### config.mk
export PLATFORM = ihp-sg13g2
export DESIGN_NAME = alu_chain_seq_flat
export DESIGN_NICKNAME = d
export VERILOG_FILES = /design/src/rtl/alu_chain_seq_if.sv /design/src/rtl/alu_chain_seq.sv /design/src/flat_wrapper.sv
export SDC_FILE = /design/constraint.sdc
export NUM_CORES = 1
export LEC_CHECK = 0
export BUFFER_PORTS_ARGS = -buffer_cell sg13g2_buf_1
export CAP_MARGIN = 0
export CORE_ASPECT_RATIO = 1.75
export CORE_MARGIN = 22
export CORE_UTILIZATION = 61
export DETAILED_ROUTE_END_ITERATION = 7
export PLACE_DENSITY = 0.88
export REMOVE_ABC_BUFFERS = 1
export SLEW_MARGIN = 40
export SYNTH_ARGS = -nofsm -noshare
export SYNTH_HDL_FRONTEND = slang
export SYNTH_SLANG_ARGS = --single-unit
export TNS_END_PERCENT = 5
### constraint.sdc
create_clock -name clk -period 1.7 [get_ports clk]
set_clock_uncertainty 0.05 [all_clocks]
set_input_delay 0.085 -clock clk [delete_from_list [all_inputs] [get_ports clk]]
set_output_delay 0.085 -clock clk [all_outputs]
set_load 0.01 [all_outputs]
### src/rtl/alu_chain_seq_if.sv
// Handshake and ALU-side bundle for alu_chain_seq: command in, shared ALU drive/return, result out.
// The slave modport is the block's own view; master is the environment (source, ALU, sink).
interface alu_chain_seq_if #(
    parameter int WIDTH = 32,
    parameter int OPW   = 5
);
    logic             in_valid;
    logic             in_ready;
    logic [WIDTH-1:0] in_a;
    logic [WIDTH-1:0] in_b;
    logic [OPW-1:0]   in_op;
    logic [WIDTH-1:0] alu_a;
    logic [WIDTH-1:0] alu_b;
    logic [OPW-1:0]   alu_op;
    logic [WIDTH-1:0] alu_out;
    logic             out_valid;
    logic             out_ready;
    logic [WIDTH-1:0] out_data;
    logic             out_err;
    logic             busy;

    modport slave (
        input  in_valid, in_a, in_b, in_op, alu_out, out_ready,
        output in_ready, alu_a, alu_b, alu_op, out_valid, out_data, out_err, busy
    );

    modport master (
        output in_valid, in_a, in_b, in_op, alu_out, out_ready,
        input  in_ready, alu_a, alu_b, alu_op, out_valid, out_data, out_err, busy
    );
endinterface

### src/rtl/alu_chain_seq.sv
// Runs the 4-pass chain t1=f(A,B), t2=f(t1,B), t3=f(t1,t2), OUT=f(t3,t2) on one shared
// combinational ALU, one pass per cycle, between a valid/ready source and sink.
module alu_chain_seq #(
    parameter int WIDTH  = 32,
    parameter int OPW    = 5,
    parameter int OP_MAX = 6
) (
    input logic            clk,
    input logic            rst,
    alu_chain_seq_if.slave io_bus
);

    typedef enum logic [2:0] {
        IDLE,
        P1,
        P2,
        P3,
        P4,
        DONE
    } state_t;

    state_t           r_state;
    logic             r_inReady;
    logic             r_outValid;
    logic             r_outErr;
    logic [WIDTH-1:0] r_outData;
    logic [WIDTH-1:0] r_b;
    logic [WIDTH-1:0] r_t1;
    logic [WIDTH-1:0] r_t2;
    logic [WIDTH-1:0] r_aluA;
    logic [WIDTH-1:0] r_aluB;
    logic [OPW-1:0]   r_aluOp;
    logic             w_accept;
    logic             w_illegalOp;

    assign w_accept    = io_bus.in_valid && r_inReady;
    assign w_illegalOp = (io_bus.in_op > OPW'(OP_MAX));

    // ALU operands are registered one pass ahead, so r_aluA/r_aluB already hold t3/t2 during P4
    // and the opcode register doubles as the latched command opcode.
    always_ff @(posedge clk) begin
        if (rst) begin
            r_state    <= IDLE;
            r_inReady  <= 1'b1;
            r_outValid <= 1'b0;
            r_outErr   <= 1'b0;
            r_outData  <= '0;
            r_b        <= '0;
            r_t1       <= '0;
            r_t2       <= '0;
            r_aluA     <= '0;
            r_aluB     <= '0;
            r_aluOp    <= '0;
        end else begin
            case (r_state)
                IDLE: begin
                    if (w_accept) begin
                        r_inReady <= 1'b0;
                        r_b       <= io_bus.in_b;
                        if (w_illegalOp) begin
                            r_outErr   <= 1'b1;
                            r_outData  <= '0;
                            r_outValid <= 1'b1;
                            r_state    <= DONE;
                        end else begin
                            r_aluA  <= io_bus.in_a;
                            r_aluB  <= io_bus.in_b;
                            r_aluOp <= io_bus.in_op;
                            r_state <= P1;
                        end
                    end
                end
                P1: begin
                    r_t1    <= io_bus.alu_out;
                    r_aluA  <= io_bus.alu_out;
                    r_aluB  <= r_b;
                    r_state <= P2;
                end
                P2: begin
                    r_t2    <= io_bus.alu_out;
                    r_aluA  <= r_t1;
                    r_aluB  <= io_bus.alu_out;
                    r_state <= P3;
                end
                P3: begin
                    r_aluA  <= io_bus.alu_out;
                    r_aluB  <= r_t2;
                    r_state <= P4;
                end
                P4: begin
                    r_outData  <= io_bus.alu_out;
                    r_outValid <= 1'b1;
                    r_aluA     <= '0;
                    r_aluB     <= '0;
                    r_aluOp    <= '0;
                    r_state    <= DONE;
                end
                DONE: begin
                    if (io_bus.out_ready) begin
                        r_outValid <= 1'b0;
                        r_outErr   <= 1'b0;
                        r_inReady  <= 1'b1;
                        r_state    <= IDLE;
                    end
                end
                default: r_state <= IDLE;
            endcase
        end
    end

    assign io_bus.in_ready  = r_inReady;
    assign io_bus.alu_a     = r_aluA;
    assign io_bus.alu_b     = r_aluB;
    assign io_bus.alu_op    = r_aluOp;
    assign io_bus.out_valid = r_outValid;
    assign io_bus.out_data  = r_outData;
    assign io_bus.out_err   = r_outErr;
    assign io_bus.busy      = (r_state != IDLE);

endmodule

### src/flat_wrapper.sv
// flat-port wrapper written by rule: the top's interface ports become plain ports
module alu_chain_seq_flat 
#(
    parameter int WIDTH  = 32,
    parameter int OPW    = 5,
    parameter int OP_MAX = 6
)
  (clk, rst, io_bus_in_valid, io_bus_in_a, io_bus_in_b, io_bus_in_op, io_bus_alu_out, io_bus_out_ready, io_bus_in_ready, io_bus_alu_a, io_bus_alu_b, io_bus_alu_op, io_bus_out_valid, io_bus_out_data, io_bus_out_err, io_bus_busy);
  alu_chain_seq_if #(.WIDTH(WIDTH), .OPW(OPW)) io_bus_i ();
  input logic clk;
  input logic rst;
  input wire logic [$bits(io_bus_i.in_valid)-1:0] io_bus_in_valid;
  input wire logic [$bits(io_bus_i.in_a)-1:0] io_bus_in_a;
  input wire logic [$bits(io_bus_i.in_b)-1:0] io_bus_in_b;
  input wire logic [$bits(io_bus_i.in_op)-1:0] io_bus_in_op;
  input wire logic [$bits(io_bus_i.alu_out)-1:0] io_bus_alu_out;
  input wire logic [$bits(io_bus_i.out_ready)-1:0] io_bus_out_ready;
  output wire logic [$bits(io_bus_i.in_ready)-1:0] io_bus_in_ready;
  output wire logic [$bits(io_bus_i.alu_a)-1:0] io_bus_alu_a;
  output wire logic [$bits(io_bus_i.alu_b)-1:0] io_bus_alu_b;
  output wire logic [$bits(io_bus_i.alu_op)-1:0] io_bus_alu_op;
  output wire logic [$bits(io_bus_i.out_valid)-1:0] io_bus_out_valid;
  output wire logic [$bits(io_bus_i.out_data)-1:0] io_bus_out_data;
  output wire logic [$bits(io_bus_i.out_err)-1:0] io_bus_out_err;
  output wire logic [$bits(io_bus_i.busy)-1:0] io_bus_busy;
  assign io_bus_i.in_valid = io_bus_in_valid;
  assign io_bus_i.in_a = io_bus_in_a;
  assign io_bus_i.in_b = io_bus_in_b;
  assign io_bus_i.in_op = io_bus_in_op;
  assign io_bus_i.alu_out = io_bus_alu_out;
  assign io_bus_i.out_ready = io_bus_out_ready;
  assign io_bus_in_ready = io_bus_i.in_ready;
  assign io_bus_alu_a = io_bus_i.alu_a;
  assign io_bus_alu_b = io_bus_i.alu_b;
  assign io_bus_alu_op = io_bus_i.alu_op;
  assign io_bus_out_valid = io_bus_i.out_valid;
  assign io_bus_out_data = io_bus_i.out_data;
  assign io_bus_out_err = io_bus_i.out_err;
  assign io_bus_busy = io_bus_i.busy;
  alu_chain_seq #(.WIDTH(WIDTH), .OPW(OPW), .OP_MAX(OP_MAX)) u_core (.clk(clk), .rst(rst), .io_bus(io_bus_i));
endmodule
Word level (Yosys, flattened, before mapping). Index checks and enable logic that the tools add are counted.

Magnitude comparators: 1. Equality and inequality tests: 9. Multiplexer cells: 24. Reductions and logical operators: 18.

Operators with widths (count): two-way mux 32 bit (6); case mux 32 bit (5 select lines) (1); case mux 32 bit (4 select lines) (1); case mux 32 bit (2 select lines) (1); case mux 3 bit (6 select lines) (1); AND reduction 3 bit (5); two-way mux 5 bit (2); case mux 5 bit (2 select lines) (1); two-way mux 3 bit (3); AND reduction 4 bit (2); equality test 3 x 2 -> 1 bit, second input constant (2); equality test 3 bit, second input constant (2); nonzero test 3 bit (2); > comparator 5 x 3 -> 1 bit, second input constant (1); two-way mux 1 bit (5); nonzero test 5 bit (1); != test 2 x 1 -> 1 bit, second input constant (2); != test 2 bit, second input constant (2); case mux 1 bit (2 select lines) (2); AND reduction 2 bit (2); nonzero test 2 bit (2); nonzero test 4 bit (1); equality test 3 x 1 -> 1 bit, second input constant (1); logical NOT 3 bit (1); 3 further kinds (3).

Register bits: 203. Bits of input ports: 105. Output and inout bits: 105. Logic and storage cells: 63.

Depth between registers and ports, before layout. Gate-level depths: netlist of run 1.

Depth after elaboration: 4. Gate-level depth with buffers: 8. Gate-level depth less buffers: 4.

Worst setup path after synthesis of run 1. Ideal clock, no wire load.

Kind: register to register. Start point: reg u_core.r_inReady (netlist: u_core.io_bus.in_ready). End point: reg u_core.r_aluB[0] (netlist: u_core.io_bus.alu_b[0]). Library setup time: 0.119 ns. Arrival: 0.944 ns. Data required time: 1.531 ns. Slack: 0.587 ns. Cell stages (with the launch flop): 8. Cells stage by stage: dfrbpq_1 and2_2 nand3_1 buf_4 a21o_2 buf_8 buf_16 a21o_1.

Cells in the longest elaborated chain, start to end: 3.

Ends and longest elaborated chain: start: declaration (line alu_chain_seq.sv:23) `logic r_inReady;`; start signal: assignment (line alu_chain_seq.sv:44) `r_inReady <= 1'b1;`; start signal: assignment (line alu_chain_seq.sv:58) `r_inReady <= 1'b0;`; start signal: assignment (line alu_chain_seq.sv:102) `r_inReady <= 1'b1;`; logical AND 1 bit (line alu_chain_seq.sv:36) `assign w_accept = io_bus.in_valid && r_inReady;`; != test 2 x 1 -> 1 bit (no line); AND reduction 3 bit (no line); end signal: assignment (line alu_chain_seq.sv:67) `r_aluB <= io_bus.in_b;`; end signal: assignment (line alu_chain_seq.sv:76) `r_aluB <= r_b;`; end signal: assignment (line alu_chain_seq.sv:82) `r_aluB <= io_bus.alu_out;`; end: declaration (line alu_chain_seq.sv:31) `logic [WIDTH-1:0] r_aluB;`.

No other way between the ends. A chain may end at the register's enable or synchronous reset.

Worst setup path after layout of run 1.
Start point: in io_bus_in_op[1]. End point: reg u_core.r_aluA[6] (netlist: u_core.io_bus.alu_a[6]).

Cells in the longest elaborated chain, start to end: 3.

Ends and longest elaborated chain: start: declaration (line flat_wrapper.sv:15) `input wire logic [$bits(io_bus_i.in_op)-1:0] io_bus_in_op;`; > comparator 5 x 3 -> 1 bit (line alu_chain_seq.sv:37) `assign w_illegalOp = (io_bus.in_op > OPW'(OP_MAX));`; != test 2 bit (no line); AND reduction 3 bit (no line); end signal: assignment (line alu_chain_seq.sv:66) `r_aluA <= io_bus.in_a;`; end signal: assignment (line alu_chain_seq.sv:75) `r_aluA <= io_bus.alu_out;`; end signal: assignment (line alu_chain_seq.sv:81) `r_aluA <= r_t1;`; end: declaration (line alu_chain_seq.sv:30) `logic [WIDTH-1:0] r_aluA;`.

No other way between the ends.

==> results of run 1 <==
Yosys cell counts, drive strengths merged:
cell type | count | area (µm²)
nand2 | 232 | 1680
dfrbpq | 203 | 9940
a21oi | 133 | 1210
nand2b | 130 | 1180
buf | 108 | 1560
mux2 | 96 | 1740
nor2 | 42 | 323
nand3 | 37 | 336
a21o | 36 | 461
o21ai | 36 | 327
nor2b | 35 | 318
a221oi | 33 | 479
or3 | 31 | 394
inv | 7 | 43.5
nor3 | 6 | 61.7
a22oi | 5 | 54.2
and2 | 3 | 29.0
and4 | 2 | 30.8
or2 | 2 | 18.1
tiehi | 1 | 7.26
power by group through the flow:
| stage | clock (mW) | combinational (mW) | sequential, mW |
|---|---|---|---|
| floorplan | 0 | 3.31 | 8.82 |
| global placement | 0 | 5.28 | 8.46 |
| detailed placement | 0 | 5.41 | 8.50 |
| CTS | 4.10 | 5.55 | 8.44 |
| global route | 4.29 | 6.13 | 8.53 |
| finish | 4.12 | 5.66 | 8.46 |
how the worst max path moves through the flow:
stage                                                         end  slack, ns
after global placement    u_core.io_bus.out_data[29]$_SDFFE_PP0P_       0.18
after CTS                  u_core.io_bus.out_data[0]$_SDFFE_PP0P_        0.1
final                         u_core.io_bus.alu_a[6]$_SDFFE_PP0P_       0.18
after floorplan               u_core.io_bus.alu_a[0]$_SDFFE_PP0P_      -1.50
after global routing         u_core.io_bus.alu_b[30]$_SDFFE_PP0P_       0.06
after detailed placement  u_core.io_bus.out_data[29]$_SDFFE_PP0P_       0.14
cell type report:
cell class	count	area [µm²]
clock buffer	34	1430
tie	203	1470
inverter	7	43.5
sequential	203	9940
fill	1304	7290
multi-input combinational	859	8650
timing repair buffer	435	3860
registers in the layout, indices dropped and copies added, names as in the netlist:
signal	cells
u_core.io_bus.alu_a	32
u_core.io_bus.alu_b	32
u_core.io_bus.out_data	32
u_core.r_b	32
u_core.r_t1	32
u_core.r_t2	32
u_core.io_bus.alu_op	5
u_core.r_state	3
u_core.io_bus.in_ready	1
u_core.io_bus.out_err	1
u_core.io_bus.out_valid	1
tightest hold or removal path, delay by kind of cell:
family          cells  cell delay (ns)
buf+inv             1             0.13
compound gates      1             0.06
simple gates        1             0.06
logic make-up (layout without fill, tap and decap cells):
family	count (synthesis)	count (layout)
DFF	203	203
buffers and inverters	115	476
and+or+nand+nor	520	520
AOI/OAI and AO/OA	243	243
other	1	203
muxes	96	96
per-stage QoR:
step / setup TNS (ns) / total power [mW] / setup slack [ns] / instances
6_report: 0 / 18.2 / 0.181 / 1741
3_3_place_gp: 0 / 13.7 / 0.181 / 1637
3_5_place_dp: 0 / 13.9 / 0.141 / 1637
2_1_floorplan: -230.03 / 12.1 / -1.50 / 1272
4_1_cts: 0 / 18.1 / 0.0973 / 1738
5_1_grt: 0 / 19.0 / 0.0558 / 1741
routing by layer:
layer	share of wire (%)	up-vias	wire length, µm	global-route usage (%)
Metal5	0.054	-	27	0
Metal4	9.3	6	4640	1.35
Metal3	39	602	19300	16.8
Metal2	52	4856	25700	34.8
Metal1	-	5079	-	-
what timing repair did:
action                                 4_1_cts  5_1_grt
resized for setup                            0        0
endpoints found under the hold margin      127        0
hold buffers                                67        0
setup endpoints to repair                    0        4
setup buffers                                0        3
==> reports/results.ini, run 1 <==
[setup_path]
critPathLaunch=io_bus_in_op[1]
crit_arrival_ns=1.65
cp_num_cells=7
max_stage_delay_ns=0.34
crit_chain=dlygate4sd3_1 -> buf_1 -> nand3_1 -> nand3_1 -> a21o_2 -> buf_1 -> mux2_1
path_buf_inv=3
r2r_cells=7
r2r-end=u_core.io_bus.alu_b[30]$_SDFFE_PP0P_
cp_slowest_cell=dlygate4sd3_1
r2r_start=u_core.r_state[1]$_SDFFE_PP0P_
required_ns=1.83
regToRegSetupSlack_ns=0.18
startpoint_type=input pin
end_kind=register
path_delay_family=buffers and inverters
critPathKind=in2reg
crit_fanout=8

[sta]
hold_ws_ns=0.0211
finalCritPeriodShare_pct=89.4
fanout_violations=0
drv_slew=0
slew_headroom_pct=85.6
period_needed_ns=1.52
tightest_slew_ns=0.361
max_freq_ghz=0.658
finalSetupViolations=0
hold_viol=0
rsz0062_at_grt=false

[detailed_routing]
drt_wl_total_um=49700
first_pass_iters=5
routedWlPerCell_um=28.6
route.vias.total=10500
drtIter0Drc=899
drc=0
routed_via_density=6.06
postRouteAntennaNets=0

[worst_hold_path]
holdCritPathClass=in2reg
hold_depth=3
worstHoldStart=io_bus_alu_out[31]
holdPathEnd=u_core.io_bus.out_data[31]$_SDFFE_PP0P_

[cells_and_area]
utilization_pct=77.7
mostFrequentLayoutCell=buf_1
area_growth_pct=25.8
final_cell_mix=buf_1, nand2_1, dfrbpq_1, tiehi, a21oi_1
nNetsFinal=1845
n_antenna_cell=0
finalInstanceArea_um2=25400
layout-drive-gt1-share_pct=4.08

[grt]
first_global_vias=9975
grt_pass1_wl_um=74500
antenna_found_initial=0
grt_max_degree=9
overflow=0
grt_usage_pct=12.7

[synth]
synth-xor-area-share_pct=0
syn_inst=1178
synth_simple_gate_area_share_pct=21.6
synth_seq_cells=203
synth_comb_area_leader=simple AND/OR/NAND/NOR gates
syn_avg_cell_area_um2=17.1
synth_area_um2=20200
yosysWarnings=1
ys_types=31
seq_area_frac_synth_pct=49.2
yosys-mux-area-fraction_pct=8.62
synth_compound_area_share_pct=12.5

[clock_tree]
clock-root-buffer=buf_8
cts_sinks=203
clk_latency_ns=0.30
clk_pin_slew_ns=0.03
h-tree-depth=2
cts_buffers=31
cts_tree=done
cts_buffer_depth=3

[pwr]
swShare_pct=27.1
power.share.clock_pct=22.6
intPower_mw=13.3
p_leak_nw=633
power_frac_seq_pct=46.4
power_density_nw_per_um2=718
p_sw_mw=4.94
p_comb_share_pct=31.0
ir_worst_vdd_mv=10.7

[status]
status=finished, final reports clean

[die]
floorplan.die_area_um2=51700
start_util_pct=61.8
dieWidth_um=182
die_h_um=285
core_area_um2=32700
num_io_pins=210
rows=63
n_tap_cell=0

[flow_run]
maxCapViolations=0

[placement]
placed_cell_area_um2=22800
dpl.hpwl_um=36600
portBuffers=209
routabilityCongestion=0.554

(Power assumes the default switching activity.)
==> run 2, diff against run 1 <==
- CORE_UTILIZATION: 61 -> 62
- CTS_BUF_LIST: not set -> sg13g2_buf_8
- PLACE_DENSITY: 0.88 -> 0.89
==> run 2 against run 1 <==
Non-clock buffer count is 17 lower. Register-to-register slack worse by 0.05 ns. First-iteration DRC count is 26% lower. Cell count is 0.98% lower. Total power is 8.2% lower. Die area is 1.3% lower. Fmax is 3.1% lower. Global-route usage is 0.078 points lower. Critical path depth stayed put. Combinational power hardly changed.
==> reports/results.ini, run 2 (same netlist as run 1, synthesis figures left out) <==
[setup_path]
startpoint_type=register
r2r-end=u_core.io_bus.alu_b[13]$_SDFFE_PP0P_
r2r_cells=7  ; unchanged
crit_arrival_ns=1.67  ; +0.02 ns
r2r_start=u_core.r_state[0]$_SDFFE_PP0P_
end_kind=register
required_ns=1.80  ; -0.03 ns
crit_fanout=8  ; unchanged
regToRegSetupSlack_ns=0.13  ; -0.05 ns
critPathKind=reg2reg

[sta]
finalSetupViolations=0  ; unchanged
hold_viol=0  ; unchanged
slew_headroom_pct=86.6  ; +1.0 points
rsz0062_at_grt=false
setup_ws_ns=0.132  ; -0.0486 ns
max_freq_ghz=0.638  ; -3.1%
fanout_violations=0  ; unchanged
finalCritPeriodShare_pct=92.2  ; +2.9 points
period_needed_ns=1.57  ; +0.0486 ns
drv_slew=0  ; unchanged
tightest_slew_ns=0.336  ; -0.0252 ns

[cells_and_area]
area_growth_pct=21.2
layout-drive-gt1-share_pct=4.06  ; -0.018 points
nNetsFinal=1828  ; -0.92%
finalInstanceArea_um2=24500  ; -3.6%
finalNonFillerCells=1724  ; -0.98%
num-fill-cells=1361  ; +4.4%
mostFrequentLayoutCell=buf_1
final_cell_mix=buf_1, nand2_1, dfrbpq_1, tiehi, a21oi_1
n_antenna_cell=0  ; unchanged

[clock_tree]
clk_latency_ns=0.27  ; -0.03 ns
clk_pin_slew_ns=0.04  ; about the same
h-tree-depth=2  ; unchanged
cts_buffer_depth=3  ; unchanged
clock-root-buffer=buf_8
cts_resized=0  ; unchanged
cts_buffers=31  ; unchanged
cts_sinks=203  ; unchanged
cts_tree=done

[pwr]
ir_worst_vdd_mv=16.5  ; +54%
p_leak_nw=608  ; -4.1%
power_density_nw_per_um2=683  ; -4.8%
power.total_mw=16.7  ; -8.2%

[detailed_routing]
routedWlPerCell_um=28.1  ; -1.6%
route.vias.total=10200  ; -3.4%
postRouteAntennaNets=0  ; unchanged
drt_wl_total_um=48500  ; -2.5%
routed_via_density=5.91  ; -2.4%
drc=0  ; unchanged
drtIter0Drc=667  ; -26%
first_pass_iters=5  ; unchanged

[die]
rows=62  ; -1.6%
dieWidth_um=180  ; -0.61%
n_tap_cell=0  ; unchanged
start_util_pct=63.2  ; +1.4 points
floorplan.die_area_um2=51000  ; -1.3%
num_io_pins=210  ; unchanged
core_area_um2=31900  ; -2.3%
die_h_um=283  ; -0.68%

[placement]
portBuffers=209  ; unchanged
dp_slack_ns=0.202  ; +0.0611 ns
placed_cell_area_um2=22900  ; +0.34%
dpl.hpwl_um=37000  ; +1.2%
routabilityCongestion=0.549  ; -0.94%
dp.cells=1643  ; +0.37%

[grt]
grt_max_degree=9  ; unchanged
first_global_vias=10000  ; +0.33%
grt_pass1_wl_um=74200  ; -0.49%
overflow=0  ; unchanged
grt_usage_pct=12.6  ; -0.078 points
antenna_found_initial=0  ; unchanged

[status]
status=finished, final reports clean

[worst_hold_path]
holdPathEnd=u_core.r_b[22]$_SDFFE_PP0P_
holdCritPathClass=in2reg
worstHoldStart=io_bus_in_b[22]
hold_depth=3  ; unchanged

[flow_run]
maxCapViolations=0  ; unchanged

-- run 2: cell types whose count changed in the layout (fill, tap and decap cells not counted) --
cell	previous run	this run
inv_4	1	2
buf_8	8	36
buf_2	21	14
dlygate4sd3_1	67	47
buf_16	29	0
buf_1	343	347
buf_4	1	7
-- run 2: area by class of cell --
class | count | area (µm²) | area share [%]
clock inverters | 1 | 10.9 | 0.0445
multi-input cells | 859 | 8650 | 35.3
repair buffers | 418 | 3590 | 14.6
inverters | 7 | 43.5 | 0.178
tie cells | 203 | 1470 | 6.02
clock buffers | 33 | 778 | 3.18
flip-flops and latches | 203 | 9940 | 40.6
-- run 2: worst max path at each step --
stage	from	to	cells after the start
2_1_floorplan	u_core.r_state[1]$_SDFFE_PP0P_	u_core.io_bus.alu_a[0]$_SDFFE_PP0P_	4
3_3_place_gp	u_core.r_state[2]$_SDFFE_PP0P_	u_core.r_t2[13]$_SDFFE_PP0P_	6
3_5_place_dp	u_core.r_state[2]$_SDFFE_PP0P_	u_core.r_t2[9]$_SDFFE_PP0P_	6
4_1_cts	u_core.r_state[0]$_SDFFE_PP0P_	u_core.r_t1[20]$_SDFFE_PP0P_	6
5_1_grt	u_core.r_state[0]$_SDFFE_PP0P_	u_core.io_bus.alu_b[13]$_SDFFE_PP0P_	7
6_report	u_core.r_state[0]$_SDFFE_PP0P_	u_core.io_bus.alu_b[13]$_SDFFE_PP0P_	7
-- run 2: where the power goes --
group	switching (mW)	total (mW)	internal (mW)
logic	3.05	5.63	2.58
clock network	1.21	2.65	1.44
registers	0.410	8.45	8.04
total	4.68	16.7	12.1
-- run 2: what timing repair did --
item                                   CTS  global route
setup buffers                            0             0
endpoints found under the hold margin   61             0
hold buffers                            47             0
-- run 2: per-layer routing --
| metal | vias to the layer above | track usage (%) | wire length, µm |
|---|---|---|---|
| Metal1 | 5033 | - | - |
| Metal2 | 4672 | 34.5 | 25700 |
| Metal3 | 479 | 17.3 | 19200 |
| Metal4 | 4 | 0.738 | 3510 |
| Metal5 | - | 0 | 14 |
-- run 2: worst max-delay path, stage by stage, from the launching register on --
cell and delay [ns]:
dfrbpq_1 0.25, buf_1 0.20, buf_1 0.18, buf_1 0.17, buf_1 0.20, nand3_1 0.13
a221oi_1 0.17, a21o_1 0.11
-- run 2: metrics by stage --
stage	hold slack, ns	util [%]	TNS (ns)
after CTS	0.000498	76.6	0
after global routing	0.00254	76.6	0
after global placement	0.213	71.8	0
after detailed placement	0.215	71.8	0
final	0.00348	76.6	0
after floorplan	0.0877	-	-230.03
==> run 3, diff against run 2 <==
- ABC_CLOCK_PERIOD_IN_PS: not set -> 1430
- CORE_UTILIZATION: 62 -> 52
- PLACE_DENSITY: 0.89 -> 0.79
- clock period: 1.7 -> 1.43 ns (I/O delays scaled with it)
==> run 3 against run 2 <==
Final area grew 2.8%. Via count shrank 3.3%. Cell count grew 2.6%. Critical path depth grew 1. Highest routed layer unchanged. Routed wire length shrank 3.5%. Core utilization shrank 11 points. Clock power grew 18%. Global-route usage shrank 2.1 points. Sequential cell count is the same. Count of clock-buffer cells in the layout is the same. Setup slack lost 0.062 ns. First-iteration DRC count shrank 15%.
==> reports/results.ini, run 3 (same netlist as run 1, synthesis figures left out) <==
[setup_path]
r2r_cells=8  ; +1
crit_top_cell=buf_2
startpoint_type=register
path_buf_inv=4  ; unchanged
path_delay_family=buffers and inverters
regToRegSetupSlack_ns=0.07  ; -0.06 ns
critPathKind=reg2reg
crit_fanout=8  ; unchanged
crit_arrival_ns=1.46  ; -0.21 ns
cp_slowest_cell=dfrbpq_1
r2r_start=u_core.r_state[0]$_SDFFE_PP0P_
end_kind=register
required_ns=1.53  ; -0.27 ns
max_stage_delay_ns=0.25  ; about the same
crit_chain=buf_2 -> buf_8 -> buf_1 -> buf_2 -> nand2b_1 -> o21ai_1 -> nor2_1 -> mux2_1
r2r-end=u_core.io_bus.alu_a[9]$_SDFFE_PP0P_

[grt]
grt_max_degree=9  ; unchanged
grt_usage_pct=10.4  ; -2.1 points
grt_util_metal3_pct=15.2  ; -2.0 points
top_usage_layer=Metal2
grt_pass1_wl_um=70100  ; -5.5%
antenna_found_initial=0  ; unchanged
first_global_vias=9729  ; -2.8%
metal2_usage_pct=27.7  ; -6.8 points
overflow=0  ; unchanged
use_metal4_pct=0.150  ; -0.59 points

[detailed_routing]
dr_wl_metal3_um=19400  ; +1.0%
routedWlPerCell_um=26.5  ; -5.9%
drtIter0Drc=568  ; -15%
drc=0  ; unchanged
drt_wl_total_um=46800  ; -3.5%
postRouteAntennaNets=0  ; unchanged
route.vias.total=9848  ; -3.3%
metal2_length_um=25600  ; -0.42%
first_pass_iters=5  ; unchanged
wl_metal4_um=1750  ; -50%
routed_via_density=5.57  ; -5.7%

[cells_and_area]
mostFrequentLayoutCell=buf_1
multi_input_area_um2=8650  ; unchanged
nNetsFinal=1872  ; +2.4%
final_cell_mix=buf_1, nand2_1, tiehi
register_area_um2=9950  ; about the same
finalInstanceArea_um2=25200  ; +2.8%
finalNonFillerCells=1768  ; +2.6%
layout-drive-gt1-share_pct=6.33  ; +2.3 points
n_antenna_cell=0  ; unchanged
area_growth_pct=24.6
num-fill-cells=1951  ; +43%

[die]
n_tap_cell=0  ; unchanged
floorplan.die_area_um2=58800  ; +15%
core_area_um2=38200  ; +20%
dieWidth_um=193  ; +7.0%
rows=68  ; +9.7%
die_h_um=305  ; +7.8%
num_io_pins=210  ; unchanged
start_util_pct=52.8  ; -10 points

[placement]
dp.cells=1668  ; +1.5%
dp_slack_ns=0.0273  ; -0.175 ns
portBuffers=209  ; unchanged
dpl.hpwl_um=37200  ; +0.50%
routabilityCongestion=0.531  ; -3.2%
placed_cell_area_um2=23300  ; +1.6%

[clock_tree]
clk_pin_slew_ns=0.03  ; about the same
clk_latency_ns=0.28  ; about the same
cts_tree=done
cts_buffer_depth=3  ; unchanged
cts_sinks=203  ; unchanged
clock-root-buffer=buf_8
cts_setup_buffers=0  ; unchanged
cts_buffers=31  ; unchanged
h-tree-depth=2  ; unchanged

[sta]
tightest_slew_ns=0.241  ; -0.0947 ns
fanout_violations=0  ; unchanged
period_needed_ns=1.36  ; -0.208 ns
finalCritPeriodShare_pct=95.1  ; +2.8 points
rsz0062_at_grt=false
slew_headroom_pct=90.4  ; +3.8 points
max_freq_ghz=0.736  ; +15%
setup_ws_ns=0.0705  ; -0.0618 ns
drv_slew=0  ; unchanged
finalSetupViolations=0  ; unchanged
hold_viol=0  ; unchanged

[status]
status=finished, final reports clean

[worst_hold_path]
worstHoldStart=io_bus_in_op[2]
hold_depth=3  ; unchanged
holdCritPathClass=in2reg
holdPathEnd=u_core.io_bus.alu_op[2]$_SDFFE_PP0P_

[pwr]
power_density_nw_per_um2=797  ; +17%
ir_worst_vdd_mv=16.0  ; -3.3%
power.total_mw=20.1  ; +20%
p_leak_nw=946  ; +56%

[flow_run]
maxCapViolations=0  ; unchanged

-- run 3: cell types whose count changed in the layout (fill, tap and decap cells not counted) --
cell	change
buf_8	+6
buf_2	+31
buf_4	+4
dfrbpq_2	+1
buf_1	-16
dfrbpq_1	-1
dlygate4sd3_1	+19
-- run 3: timing repair --
item | in CTS | in global routing
resized for setup | 0 | 5
endpoints found under the hold margin | 116 | 0
hold buffers | 66 | 0
setup endpoints to repair | 0 | 7
-- run 3: power breakdown --
group          internal [mW]  switching (mW)  total, mW
combinational           3.32            3.61       6.93
sequential              9.56           0.429       9.99
clock                   1.71            1.43       3.13
-- run 3: how the worst max path moves through the flow --
stage                                         from                                   end  cells past startpoint
floorplan           u_core.r_state[1]$_SDFFE_PP0P_   u_core.io_bus.alu_a[0]$_SDFFE_PP0P_                      4
global placement    u_core.r_state[2]$_SDFFE_PP0P_   u_core.io_bus.alu_b[1]$_SDFFE_PP0P_                      6
detailed placement                             rst           u_core.r_b[15]$_SDFFE_PP0P_                      7
CTS                 u_core.r_state[0]$_SDFFE_PP0P_  u_core.io_bus.alu_b[27]$_SDFFE_PP0P_                      6
global route        u_core.r_state[0]$_SDFFE_PP0P_  u_core.io_bus.alu_b[26]$_SDFFE_PP0P_                      6
finish              u_core.r_state[0]$_SDFFE_PP0P_   u_core.io_bus.alu_a[9]$_SDFFE_PP0P_                      8
-- run 3: layout make-up --
cell class / count / area share, %
Clock buffer: 33 / 3.09
Tie cell: 203 / 5.86
Timing Repair Buffer: 462 / 16.9
Inverter: 7 / 0.173
Multi-Input combinational cell: 859 / 34.4
Sequential cell: 203 / 39.5
Clock inverter: 1 / 0.0433
-- run 3: per-stage QoR --
| stage | TNS [ns] | hold slack [ns] | util, % |
|---|---|---|---|
| floorplan | -285.10 | 0.0742 | - |
| global placement | 0 | 0.199 | 60.9 |
| detailed placement | 0 | 0.207 | 60.9 |
| CTS | 0 | 0.00383 | 65.8 |
| global route | 0 | 0.00432 | 65.8 |
| finish | 0 | 0.0137 | 65.8 |
-- run 3: per-layer routing --
| metal | vias to the layer above | share of wire [%] |
|---|---|---|
| Metal5 | - | 0.019 |
| Metal1 | 5118 | - |
| Metal3 | 263 | 42 |
| Metal4 | 4 | 3.7 |
| Metal2 | 4463 | 55 |
-- run 3: worst register-to-register path: stages, from the launching register on --
cell and delay (ns):
dfrbpq_1 0.25, buf_2 0.15, buf_8 0.09, buf_1 0.16, buf_2 0.18, nand2b_1 0.10, o21ai_1 0.07, nor2_1 0.06
mux2_1 0.12
